### src/rtl/id_ex_stage_pkg.sv
// Shared pipeline package for the ID/EX stage.
// Holds the control-field widths, the bit positions of RegWrite and
// MemRead inside their control groups, the ID/EX FSM state encoding and
// a small helper used by the hazard comparator.
package id_ex_stage_pkg;

    localparam int REG_ADDR_W = 5;
    localparam int DATA_W     = 32;

    localparam int WB_W = 2;   // [1] RegWrite, [0] MemtoReg
    localparam int M_W  = 2;   // [1] MemRead,  [0] MemWrite
    localparam int EX_W = 4;   // RegDst, ALUSrc, ALUOp[1:0]

    localparam int WB_REG_WRITE_BIT = 1;
    localparam int M_MEM_READ_BIT   = 1;

    typedef enum logic {
        ST_RUN    = 1'b0,
        ST_BUBBLE = 1'b1
    } id_ex_state_e;

    // Register 0 is hard-wired to zero, so it can never carry a real dependency.
    function automatic logic is_zero_reg(input logic [REG_ADDR_W-1:0] addr);
        return (addr == '0);
    endfunction

endpackage

### src/rtl/id_ex_stage_hazard_detect.sv
// hazard_detect: combinational load-use hazard comparator.
// Ports:
//   mem_read    - MemRead of the instruction currently held in ID/EX
//   ex_rt_addr  - destination (rt) of that load
//   id_rs_addr  - rs of the instruction sitting in IF/ID
//   id_rt_addr  - rt of the instruction sitting in IF/ID
//   hazard      - high when the IF/ID instruction needs the load result
module hazard_detect
    import id_ex_stage_pkg::*;
(
    input  logic                  mem_read,
    input  logic [REG_ADDR_W-1:0] ex_rt_addr,
    input  logic [REG_ADDR_W-1:0] id_rs_addr,
    input  logic [REG_ADDR_W-1:0] id_rt_addr,
    output logic                  hazard
);

    always_comb begin
        hazard = mem_read
              && !is_zero_reg(ex_rt_addr)
              && ((ex_rt_addr == id_rs_addr) || (ex_rt_addr == id_rt_addr));
    end

endmodule

### src/rtl/id_ex_stage.sv
// id_ex_stage: ID/EX pipeline register with load-use stall control.
// Optional feature: define STALL_COUNT_EN to add stall_cnt_o, a wrapping
// 32-bit count of load-use bubbles inserted.
// Ports:
//   clk_i, rst_n_i                    - clock, async active-low reset
//   ifid_rs_i/rt_i/rd_i               - IF/ID register addresses
//   rsdata_i, rtdata_i, imm_i         - register file data, sign-extended imm
//   ctrl_wb_i, ctrl_m_i, ctrl_ex_i    - decoded control groups
//   flush_i                           - branch taken, squash ID
//   hold_i                            - downstream freeze (no register moves)
//   rsaddr_o..ex_o                    - registered ID/EX contents
//   pc_write_o, ifid_write_o          - 1 = upstream may advance
//   bubble_o                          - ID/EX holds an inserted bubble
//
// state     | meaning
// ----------+--------------------------------------------------------
// ST_RUN    | normal flow; ID/EX follows ID (or takes a flush bubble)
// ST_BUBBLE | ID/EX holds a load-use bubble; next enabled edge resumes
module id_ex_stage
    import id_ex_stage_pkg::*;
(
    input  logic                  clk_i,
    input  logic                  rst_n_i,
    input  logic [REG_ADDR_W-1:0] ifid_rs_i,
    input  logic [REG_ADDR_W-1:0] ifid_rt_i,
    input  logic [REG_ADDR_W-1:0] ifid_rd_i,
    input  logic [DATA_W-1:0]     rsdata_i,
    input  logic [DATA_W-1:0]     rtdata_i,
    input  logic [DATA_W-1:0]     imm_i,
    input  logic [WB_W-1:0]       ctrl_wb_i,
    input  logic [M_W-1:0]        ctrl_m_i,
    input  logic [EX_W-1:0]       ctrl_ex_i,
    input  logic                  flush_i,
    input  logic                  hold_i,
    output logic [REG_ADDR_W-1:0] rsaddr_o,
    output logic [REG_ADDR_W-1:0] rtaddr_o,
    output logic [REG_ADDR_W-1:0] rdaddr_o,
    output logic [DATA_W-1:0]     rsdata_o,
    output logic [DATA_W-1:0]     rtdata_o,
    output logic [DATA_W-1:0]     imm_o,
    output logic [WB_W-1:0]       wb_o,
    output logic [M_W-1:0]        m_o,
    output logic [EX_W-1:0]       ex_o,
    output logic                  pc_write_o,
    output logic                  ifid_write_o,
    output logic                  bubble_o
`ifdef STALL_COUNT_EN
    ,
    output logic [31:0]           stall_cnt_o
`endif
);

    id_ex_state_e state_q, state_d;
    logic         hazard;
    logic         load_en;
    logic         insert_bubble;
    logic         last_flush_q;

    hazard_detect u_hazard_detect (
        .mem_read   (m_o[M_MEM_READ_BIT]),
        .ex_rt_addr (rtaddr_o),
        .id_rs_addr (ifid_rs_i),
        .id_rt_addr (ifid_rt_i),
        .hazard     (hazard)
    );

    always_comb begin
        load_en       = !hold_i;
        insert_bubble = hazard || flush_i;
        state_d       = state_q;
        pc_write_o    = 1'b0;
        ifid_write_o  = 1'b0;
        if (load_en) begin
            // A taken branch overrides the stall: the redirect must proceed.
            pc_write_o   = !hazard || flush_i;
            ifid_write_o = !hazard || flush_i;
            case (state_q)
                ST_RUN:    if (hazard && !flush_i) state_d = ST_BUBBLE;
                ST_BUBBLE: state_d = ST_RUN;
                default:   state_d = ST_RUN;
            endcase
        end
        bubble_o = (state_q == ST_BUBBLE) || last_flush_q;
    end

    always_ff @(posedge clk_i or negedge rst_n_i) begin
        if (!rst_n_i) begin
            state_q <= ST_RUN;
        end else begin
            state_q <= state_d;
        end
    end

    always_ff @(posedge clk_i or negedge rst_n_i) begin
        if (!rst_n_i) begin
            rsaddr_o     <= '0;
            rtaddr_o     <= '0;
            rdaddr_o     <= '0;
            rsdata_o     <= '0;
            rtdata_o     <= '0;
            imm_o        <= '0;
            wb_o         <= '0;
            m_o          <= '0;
            ex_o         <= '0;
            last_flush_q <= 1'b0;
        end else if (load_en) begin
            last_flush_q <= flush_i;
            if (insert_bubble) begin
                // Only the control groups are zeroed; operand fields keep
                // their old values so forwarding compares stay quiet.
                wb_o <= '0;
                m_o  <= '0;
                ex_o <= '0;
            end else begin
                rsaddr_o <= ifid_rs_i;
                rtaddr_o <= ifid_rt_i;
                rdaddr_o <= ifid_rd_i;
                rsdata_o <= rsdata_i;
                rtdata_o <= rtdata_i;
                imm_o    <= imm_i;
                wb_o     <= ctrl_wb_i;
                m_o      <= ctrl_m_i;
                ex_o     <= ctrl_ex_i;
            end
        end
    end

`ifdef STALL_COUNT_EN
    logic [31:0] stall_cnt_q;

    always_ff @(posedge clk_i or negedge rst_n_i) begin
        if (!rst_n_i) begin
            stall_cnt_q <= '0;
        end else if ((state_q == ST_RUN) && (state_d == ST_BUBBLE)) begin
            stall_cnt_q <= stall_cnt_q + 32'd1;
        end
    end

    assign stall_cnt_o = stall_cnt_q;
`endif

endmodule

### config.mk
export PLATFORM = ihp-sg13g2
export DESIGN_NAME = id_ex_stage
export DESIGN_NICKNAME = d
export VERILOG_FILES = /design/src/rtl/id_ex_stage_pkg.sv /design/src/rtl/id_ex_stage_hazard_detect.sv /design/src/rtl/id_ex_stage.sv
export SDC_FILE = /design/constraint.sdc
export NUM_CORES = 1
export LEC_CHECK = 0
export ABC_AREA = 0
export BUFFER_PORTS_ARGS = -buffer_cell sg13g2_buf_4
export CORE_MARGIN = 20
export CORE_UTILIZATION = 48
export CTS_CLUSTER_DIAMETER = 100
export DETAILED_ROUTE_END_ITERATION = 8
export MAX_ROUTING_LAYER = Metal4
export PLACE_DENSITY = 0.82
export SLEW_MARGIN = 20
export SYNTH_ARGS = -nofsm -noshare
export SYNTH_HDL_FRONTEND = slang
export SYNTH_SLANG_ARGS = --single-unit
### constraint.sdc
create_clock -name clk_i -period 1.5 [get_ports clk_i]
set_input_delay 0.075 -clock clk_i [delete_from_list [all_inputs] [get_ports clk_i]]
set_output_delay 0.075 -clock clk_i [all_outputs]
set_load 0.1 [all_outputs]
## Word level (Yosys, flattened, before mapping)

Cells that the tools add are included.

| storage, ports and cells | value |
|---|---|
| bits in registers | 121 |
| input port bits | 123 |
| output and inout port bits | 122 |
| word-level logic and storage cells | 34 |

| cells by class | value |
|---|---|
| equality and inequality tests | 2 |
| multiplexer cells | 6 |
| bitwise logic cells | 3 |
| reduce and logical (&&, ||, !) cells | 12 |

Operators by type and width:

| operator | count |
|---|---|
| == test 5 bit | 2 |
| logical NOT 5 bit | 1 |
| logical OR 1 bit | 4 |
| two-way mux 2 bit | 2 |
| two-way mux 4 bit | 1 |
| logical AND 1 bit | 3 |
| logical NOT 1 bit | 3 |
| NOT 1 bit | 3 |
| two-way mux 1 bit | 2 |
| one-hot mux 1 bit (2 select lines) | 1 |
| AND reduction 2 bit | 1 |

## Longest topological paths before layout

Gate-level depths: netlist (run 1).

| logic depth | value |
|---|---|
| word-level depth | 7 |
| mapped depth | 7 |
| mapped depth without buffers | 5 |

## By module

A second synthesis (run 1) with hierarchy kept.

| second synthesis, totals | value |
|---|---|
| cell total of the unflattened synthesis | 298 |
| area total of the unflattened synthesis | 8743.6 µm² |

By module, submodules not included:

| module | times used | cells each | area an instance (µm²) | seq. area each (µm²) |
|---|---|---|---|---|
| id_ex_stage | 1 | 281 | 8515.0 | 5927.6 |
| hazard_detect | 1 | 17 | 228.6 | 0.0 |

## Worst setup path after synthesis (run 1)

OpenSTA, ideal clock, no wires.

| path | value |
|---|---|
| path type | flip-flop to output port |
| start | register rtaddr_o[1] |
| end | output pc_write_o |
| data arrival time | 2.073 ns |
| data required time | 1.425 ns |
| setup slack | -0.648 ns |
| cell stages (with the launch flop) | 7 |
| path buffers | 1 |
| cell sequence | dfrbpq_1 > xor2_1 > nor4_2 > a22oi_1 > nor3_1 > nor2_1 > buf_1 |

| on the way | value |
|---|---|
| longest elaborated chain between the ends | 7 |
| elaborated cells between the ends (all ways) | 10 |
| classes of those cells | eq/ne (2); mux (1); reduce/logical (7) |

Ends and longest elaborated chain:

| item | line | text |
|---|---|---|
| start: declaration | id_ex_stage.sv:36 | `output logic [REG_ADDR_W-1:0] rtaddr_o,` |
| start signal: assignment | id_ex_stage.sv:116 | `rtaddr_o <= ifid_rt_i;` |
| logical NOT 5 bit | id_ex_stage_pkg.sv:24 | `return (addr == '0);` |
| logical NOT 1 bit | id_ex_stage_hazard_detect.sv:20 | `&& !is_zero_reg(ex_rt_addr)` |
| logical AND 1 bit | id_ex_stage_hazard_detect.sv:20 |  |
| logical AND 1 bit (*) | id_ex_stage_hazard_detect.sv:21 | `&& ((ex_rt_addr == id_rs_addr) \|\| (ex_rt_addr == id_rt_addr));` |
| logical NOT 1 bit (*) | - |  |
| logical OR 1 bit (*) | - |  |
| two-way mux 1 bit (*) | - |  |
| end: declaration | id_ex_stage.sv:44 | `output logic pc_write_o,` |

Mark *: on every way between the ends. The rest lies on a longest branch, timed or not.

## Worst setup path in the final report (run 1)

| path | value |
|---|---|
| start | register rtaddr_o[1] |
| end | output ifid_write_o |

| on the way | value |
|---|---|
| longest elaborated chain between the ends | 7 |
| elaborated cells between the ends (all ways) | 10 |
| classes of those cells | eq/ne (2); mux (1); reduce/logical (7) |

Ends and longest elaborated chain:

| item | line | text |
|---|---|---|
| logical NOT 5 bit | id_ex_stage_pkg.sv:24 |  |
| logical NOT 1 bit | id_ex_stage_hazard_detect.sv:20 |  |
| logical AND 1 bit | id_ex_stage_hazard_detect.sv:20 |  |
| logical AND 1 bit (*) | id_ex_stage_hazard_detect.sv:21 |  |
| logical NOT 1 bit (*) | id_ex_stage.sv:76 | `ifid_write_o = !hazard \|\| flush_i;` |
| logical OR 1 bit (*) | id_ex_stage.sv:76 |  |
| two-way mux 1 bit (*) | id_ex_stage.sv:73 | `if (load_en) begin` |
| end: declaration | id_ex_stage.sv:45 | `output logic ifid_write_o,` |

Marks and branches as above.

==> results of run 1 <==
-- synthesized netlist by cell type (all sizes together) --
library cell | instances | area share
and2 | 2 | 0.0021
a22oi | 1 | 0.0012
a21o | 1 | 0.0014
or2 | 2 | 0.0021
nor4 | 4 | 0.0074
nand2b | 5 | 0.0052
a221oi | 1 | 0.0017
mux2 | 107 | 0.22
xnor2 | 2 | 0.0033
buf | 16 | 0.033
nand2 | 8 | 0.0066
dfrbpq | 121 | 0.68
inv | 13 | 0.0081
nor3 | 1 | 0.0010
o21ai | 14 | 0.014
xor2 | 8 | 0.013
nor2b | 1 | 0.0010
nor2 | 2 | 0.0017
-- routing by layer --
metal   part of all wire  wire length [um]  track usage  up-vias
Metal5                 0                 0            -        -
Metal4             0.030               889      0.00177        0
Metal3              0.38             11500        0.163      135
Metal2              0.59             17800        0.347     2281
Metal1                 -                 -            -     2095
-- kinds of logic (layout without fill, tap and decap cells) --
kind of cell	Yosys count	after routing	synth area share
flip-flops	121	121	0.675
multiplexers	107	107	0.221
buffers and inverters	29	494	0.0411
AND/OR/NAND/NOR	25	25	0.0271
AO/OA/AOI/OAI	17	17	0.0188
XOR/XNOR	10	10	0.0165
-- metrics by stage --
step,instances,TNS [ns],total power (uW)
2_1_floorplan,309,0,7140
3_3_place_gp,582,0,8110
3_5_place_dp,582,-0.00780,8150
4_1_cts,766,-0.116,11000
5_1_grt,774,-6.57,11500
6_report,774,-0.174,11200
-- cell type report --
| class | instances | share of cell area |
|---|---|---|
| sequential | 121 | 0.371 |
| clock buffer | 50 | 0.0540 |
| multi-input combinational | 159 | 0.157 |
| timing repair buffer | 424 | 0.411 |
| clock inverter | 7 | 0.00238 |
| inverter | 13 | 0.00442 |
-- sequential cells by signal, summed over array words and instances (netlist names), 4 cells and up --
name and count:
imm_o 32, rtaddr_o 5, ex_o 4, rtdata_o 32
rsaddr_o 5, rsdata_o 32, rdaddr_o 5
-- repair_timing --
action,4_1_cts,5_1_grt
hold endpoints to repair,121,0
endpoints found under the setup margin,8,104
pin swaps,4,9
setup buffers,5,8
hold buffers,122,0
gates resized for setup,13,31
-- worst max path at each step --
stage / from / to / slack (ns) / cells after the start
global route: rtaddr_o[1] / ifid_write_o / -0.13 / 7
floorplan: rtaddr_o[1] / pc_write_o / 0.007 / 6
CTS: rtaddr_o[4] / rdaddr_o[3] / -0.01 / 9
finish: rtaddr_o[1] / ifid_write_o / -0.03 / 7
global placement: rtaddr_o[2] / rtdata_o[16] / 0.05 / 8
detailed placement: rtaddr_o[1] / imm_o[23] / -0.008 / 8
-- worst register-to-register path, stage by stage, from the launching register on --
cell,delay (ns)
dfrbpq_2,0.21
xor2_1,0.12
nor4_2,0.18
a22oi_1,0.12
buf_1,0.09
o21ai_1,0.19
buf_16,0.15
buf_16,0.09
buf_16,0.08
mux2_1,0.19
-- power breakdown --
group          internal (uW)  total [uW]  switching, uW
Sequential              4900        5130            230
Combinational           1190        3380           2200
Clock                   1600        2720           1120
==> results_dict.tcl, run 1 <==
set metrics [dict create \
    clock_latency_ns 0.43 \
    cts_max_level 5 \
    cts_tree "done" \
    diodes 0 \
    gp_congestion 0.766 \
    die_w_um 175 \
    drt_iter0_drc 292 \
    arrival_ns 1.46 \
    critical-path-top-delay-family "simple AND/OR/NAND/NOR gates" \
    drv_fanout 1 \
    seq_area_um2 5940 \
    yosysWarnings 1 \
    leakagePower_uw 0.341 \
    first_pass_iters 4 \
    final_util 0.897 \
    nFillCells 394 \
    max_freq_mhz 652 \
    synthDistinctLibCells 22 \
    cp_slowest_stage_delay_ns 0.21 \
    grt_pass1_wl_mm 40.5 \
    drc 0 \
    cts_sinks 121 \
    endpoint_kind "primary output" \
    grt_max_degree 17 \
    max_slew_margin 0.871 \
    syn_area_um2 8780 \
    synth_area_per_cell_um2 28.4 \
    clock_path_buffers 3 \
    io_buffers 244 \
    grt_overflow 0 \
    yosysSeqAreaShare 0.675 \
    path_class "reg2out" \
    finalHoldViolations 0 \
    ys_seq_elements 121 \
    grt_pass1_vias 4634 \
    slew_viol_final 0 \
    skew_ns 0.0153 \
    grt_usage 0.170 \
    synthCells 309 \
    start_util 0.492 \
    drt.antenna.violating_nets 0 \
    nWellTaps 0 \
    p_per_area_nw_per_um2 702 \
    die_area_um2 30700 \
    wl_per_cell_um 38.9 \
    dp_hpwl_mm 17.8 \
    required_ns 1.42 \
    tightest_slew_ns 0.324 \
    drv_cap 0 \
    ff2ff_path_depth 9 \
    post_dp_cell_area_um2 12600 \
    numCtsBuffers 49 \
    fin_hold_ws_ns 0.0535 \
    period_needed_ns 1.53 \
    path_max_fanout 4 \
    routed_via_density 5.83 \
    die_height_um 175 \
    crit_chain "xor2_1, nor4_2, a22oi_1, buf_2, nor3_2, nor2_2, buf_8" \
    start_kind "flip-flop" \
    vias 4511 \
    final-setup-viol-count 14 \
    hold_class "in2async" \
    crit_slowest_cell "dfrbpq_2" \
    drt-total-wl_mm 30.1 \
    path_clk_slew_ns 0.04 \
    nets 891 \
    critical_path_buf_inv_count 2 \
    vdd_drop_max_mv 6.38 \
    num_io_pins 245 \
    placementRows 35 \
    r2r_slack_ns -0.02 \
    rsz0062_at_grt "true" \
    syn_nets 432 \
    violations "max-fanout violations, negative setup slack" \
    layout_common_cells "buf_4, dlygate4sd3_1, dfrbpq_1" \
    final_common_cell "buf_4" \
    drive_gt1_frac 0.429 \
    rr_endpoint "imm_o[27]" \
    core_um2 17800 \
    area_growth_syn_to_layout_pct 82.3 \
    multiInputGateArea_um2 2510 \
    post-route-period-util 1.02 \
    status "finished with violations" \
    grt_antenna_before_repair 0 \
    pre_cts_ws_ns -0.00780 \
    worst_slack_ns -0.0345 \
    design_area_um2 16000 \
    r2r_start "rtaddr_o[1]" \
    ctsRootBufferMaster "buf_4" \
]
(Power assumes the default switching activity.)
==> inputs of run 2 (changes only) <==
--- a/config.mk
+++ b/config.mk
@@ -9,6 +9,7 @@
 export BUFFER_PORTS_ARGS = -buffer_cell sg13g2_buf_4
 export CORE_MARGIN = 20
 export CORE_UTILIZATION = 48
+export CTS_BUF_LIST = sg13g2_buf_16
 export CTS_CLUSTER_DIAMETER = 100
 export DETAILED_ROUTE_END_ITERATION = 8
 export MAX_ROUTING_LAYER = Metal4
==> results_dict.tcl, run 2 (synthesized netlist as in run 1, its figures left out) <==
set metrics [dict create \
    path_class "reg2reg" \
    dp_hpwl_mm 17.8 \
    finalHoldViolations 0 \
    critical_path_buf_inv_count 3 \
    grt_overflow 0 \
    max_slew_margin 0.827 \
    r2r_start "rtaddr_o[0]" \
    multiInputGateArea_um2 2500 \
    grt_max_degree 17 \
    vias 5107 \
    die_area_um2 30700 \
    clock_latency_ns 0.29 \
    drv_fanout 1 \
    design_area_um2 17100 \
    numCtsBuffers 49 \
    required_ns 1.65 \
    path_max_fanout 8 \
    layout_common_cells "buf_4, dfrbpq_1, dlygate4sd3_1" \
    fin_hold_ws_ns 0.000160 \
    max_freq_mhz 613 \
    start_kind "flip-flop" \
    io_buffers 244 \
    cts_sinks 121 \
    area_growth_syn_to_layout_pct 94.5 \
    endpoint_kind "flip-flop" \
    drive_gt1_frac 0.418 \
    skew_ns 0.00706 \
    p_per_area_nw_per_um2 889 \
    diodes 0 \
    pre_cts_ws_ns -0.00780 \
    tightest_slew_ns 0.435 \
    critPathLaunch "rtaddr_o[0]" \
    post-route-period-util 1.09 \
    hp-start "ifid_rs_i[3]" \
    violations "max-fanout violations, negative setup slack" \
    start_util 0.492 \
    worst_slack_ns -0.132 \
    final-setup-viol-count 113 \
    gp_congestion 0.766 \
    slew_viol_final 0 \
    placed_cells 582 \
    grt_antenna_before_repair 0 \
    first_pass_iters 4 \
    ctsRootBufferMaster "buf_16" \
    final_common_cell "buf_4" \
    cts_tree "done" \
    nFillCells 223 \
    grt_pass1_wl_mm 45.9 \
    core_um2 17800 \
    drt-total-wl_mm 38.2 \
    stdcell_count 765 \
    path_clk_slew_ns 0.02 \
    final_util 0.957 \
    grt_pass1_vias 4843 \
    vdd_drop_max_mv 9.70 \
    cp_slowest_stage_delay_ns 0.25 \
    drt.antenna.violating_nets 0 \
    post_dp_cell_area_um2 12600 \
    num_io_pins 245 \
    crit_chain "xor2_1, nor4_2, a22oi_1, o21ai_1, buf_16, buf_16, buf_1, mux2_1" \
    critical-path-top-delay-family "compound AO/OA/AOI/OAI gates" \
    routed_via_density 6.68 \
    drv_cap 0 \
    clock_path_buffers 3 \
    leakagePower_uw 0.330 \
    nets 882 \
    nWellTaps 0 \
    period_needed_ns 1.63 \
    status "finished with violations" \
    wl_per_cell_um 49.9 \
    cp_common_cell "buf_16" \
    arrival_ns 1.78 \
    reg_top3 "imm_o: 32 flops, rsdata_o: 32 flops, rtdata_o: 32 flops" \
    die_w_um 175 \
    rsz0062_at_grt "true" \
    drt_iter0_drc 477 \
    placementRows 35 \
    hold_class "in2reg" \
    crit_slowest_cell "o21ai_1" \
    drc 0 \
    die_height_um 175 \
    grt_usage 0.195 \
    seq_area_um2 5940 \
    cts_max_level 5 \
]
==> run 2: cell types whose count changed in the layout (fill, tap and decap cells not counted), moves of 6 or more <==
cell           change
buf_2              -6
buf_1              +7
buf_4             -35
buf_16            +45
buf_8             -15
dlygate4sd3_1      -7
==> run 2: repair_timing <==
item	4_1_cts	5_1_grt
setup buffers	0	14
hold buffers	114	2
pin swaps	3	8
hold endpoints to repair	113	2
gates resized for setup	2	26
endpoints found under the setup margin	4	110
==> run 2: layer usage <==
metal   GRT usage  wire length, um
Metal2      0.397            21100
Metal3      0.181            13700
Metal4     0.0120             3380
Metal5          -                0
==> run 2: worst paths after layout <==
check	end	slack, ns	cells past startpoint
hold / removal	rsaddr_o[3]	0.0002	2
min in group asynchronous	imm_o[29]	0.20	2
setup / recovery	rtdata_o[20]	-0.13	8
max in group asynchronous	rdaddr_o[2]	0.83	3
hold reg to reg	ex_o[2]	0.31	2
setup reg to reg	rtdata_o[20]	-0.13	8
==> run 2: final cells by class <==
class	instances	share of cell area
sequential	121	0.348
multi-input combinational	159	0.147
clock inverter	8	0.00255
timing repair buffer	415	0.369
inverter	13	0.00414
clock buffer	49	0.130
==> run 2: power by group <==
group,switching [uW],internal [uW],total (uW)
clock,1800,4740,6540
combinational,2280,1150,3430
sequential,283,4910,5200
total,4360,10800,15200
==> run 2: stage by stage <==
step / total power, uW / TNS (ns)
2_1_floorplan: 7140 / 0
3_3_place_gp: 8110 / 0
3_5_place_dp: 8150 / -0.00780
4_1_cts: 14700 / 0
5_1_grt: 15400 / -16.22
6_report: 15200 / -7.74
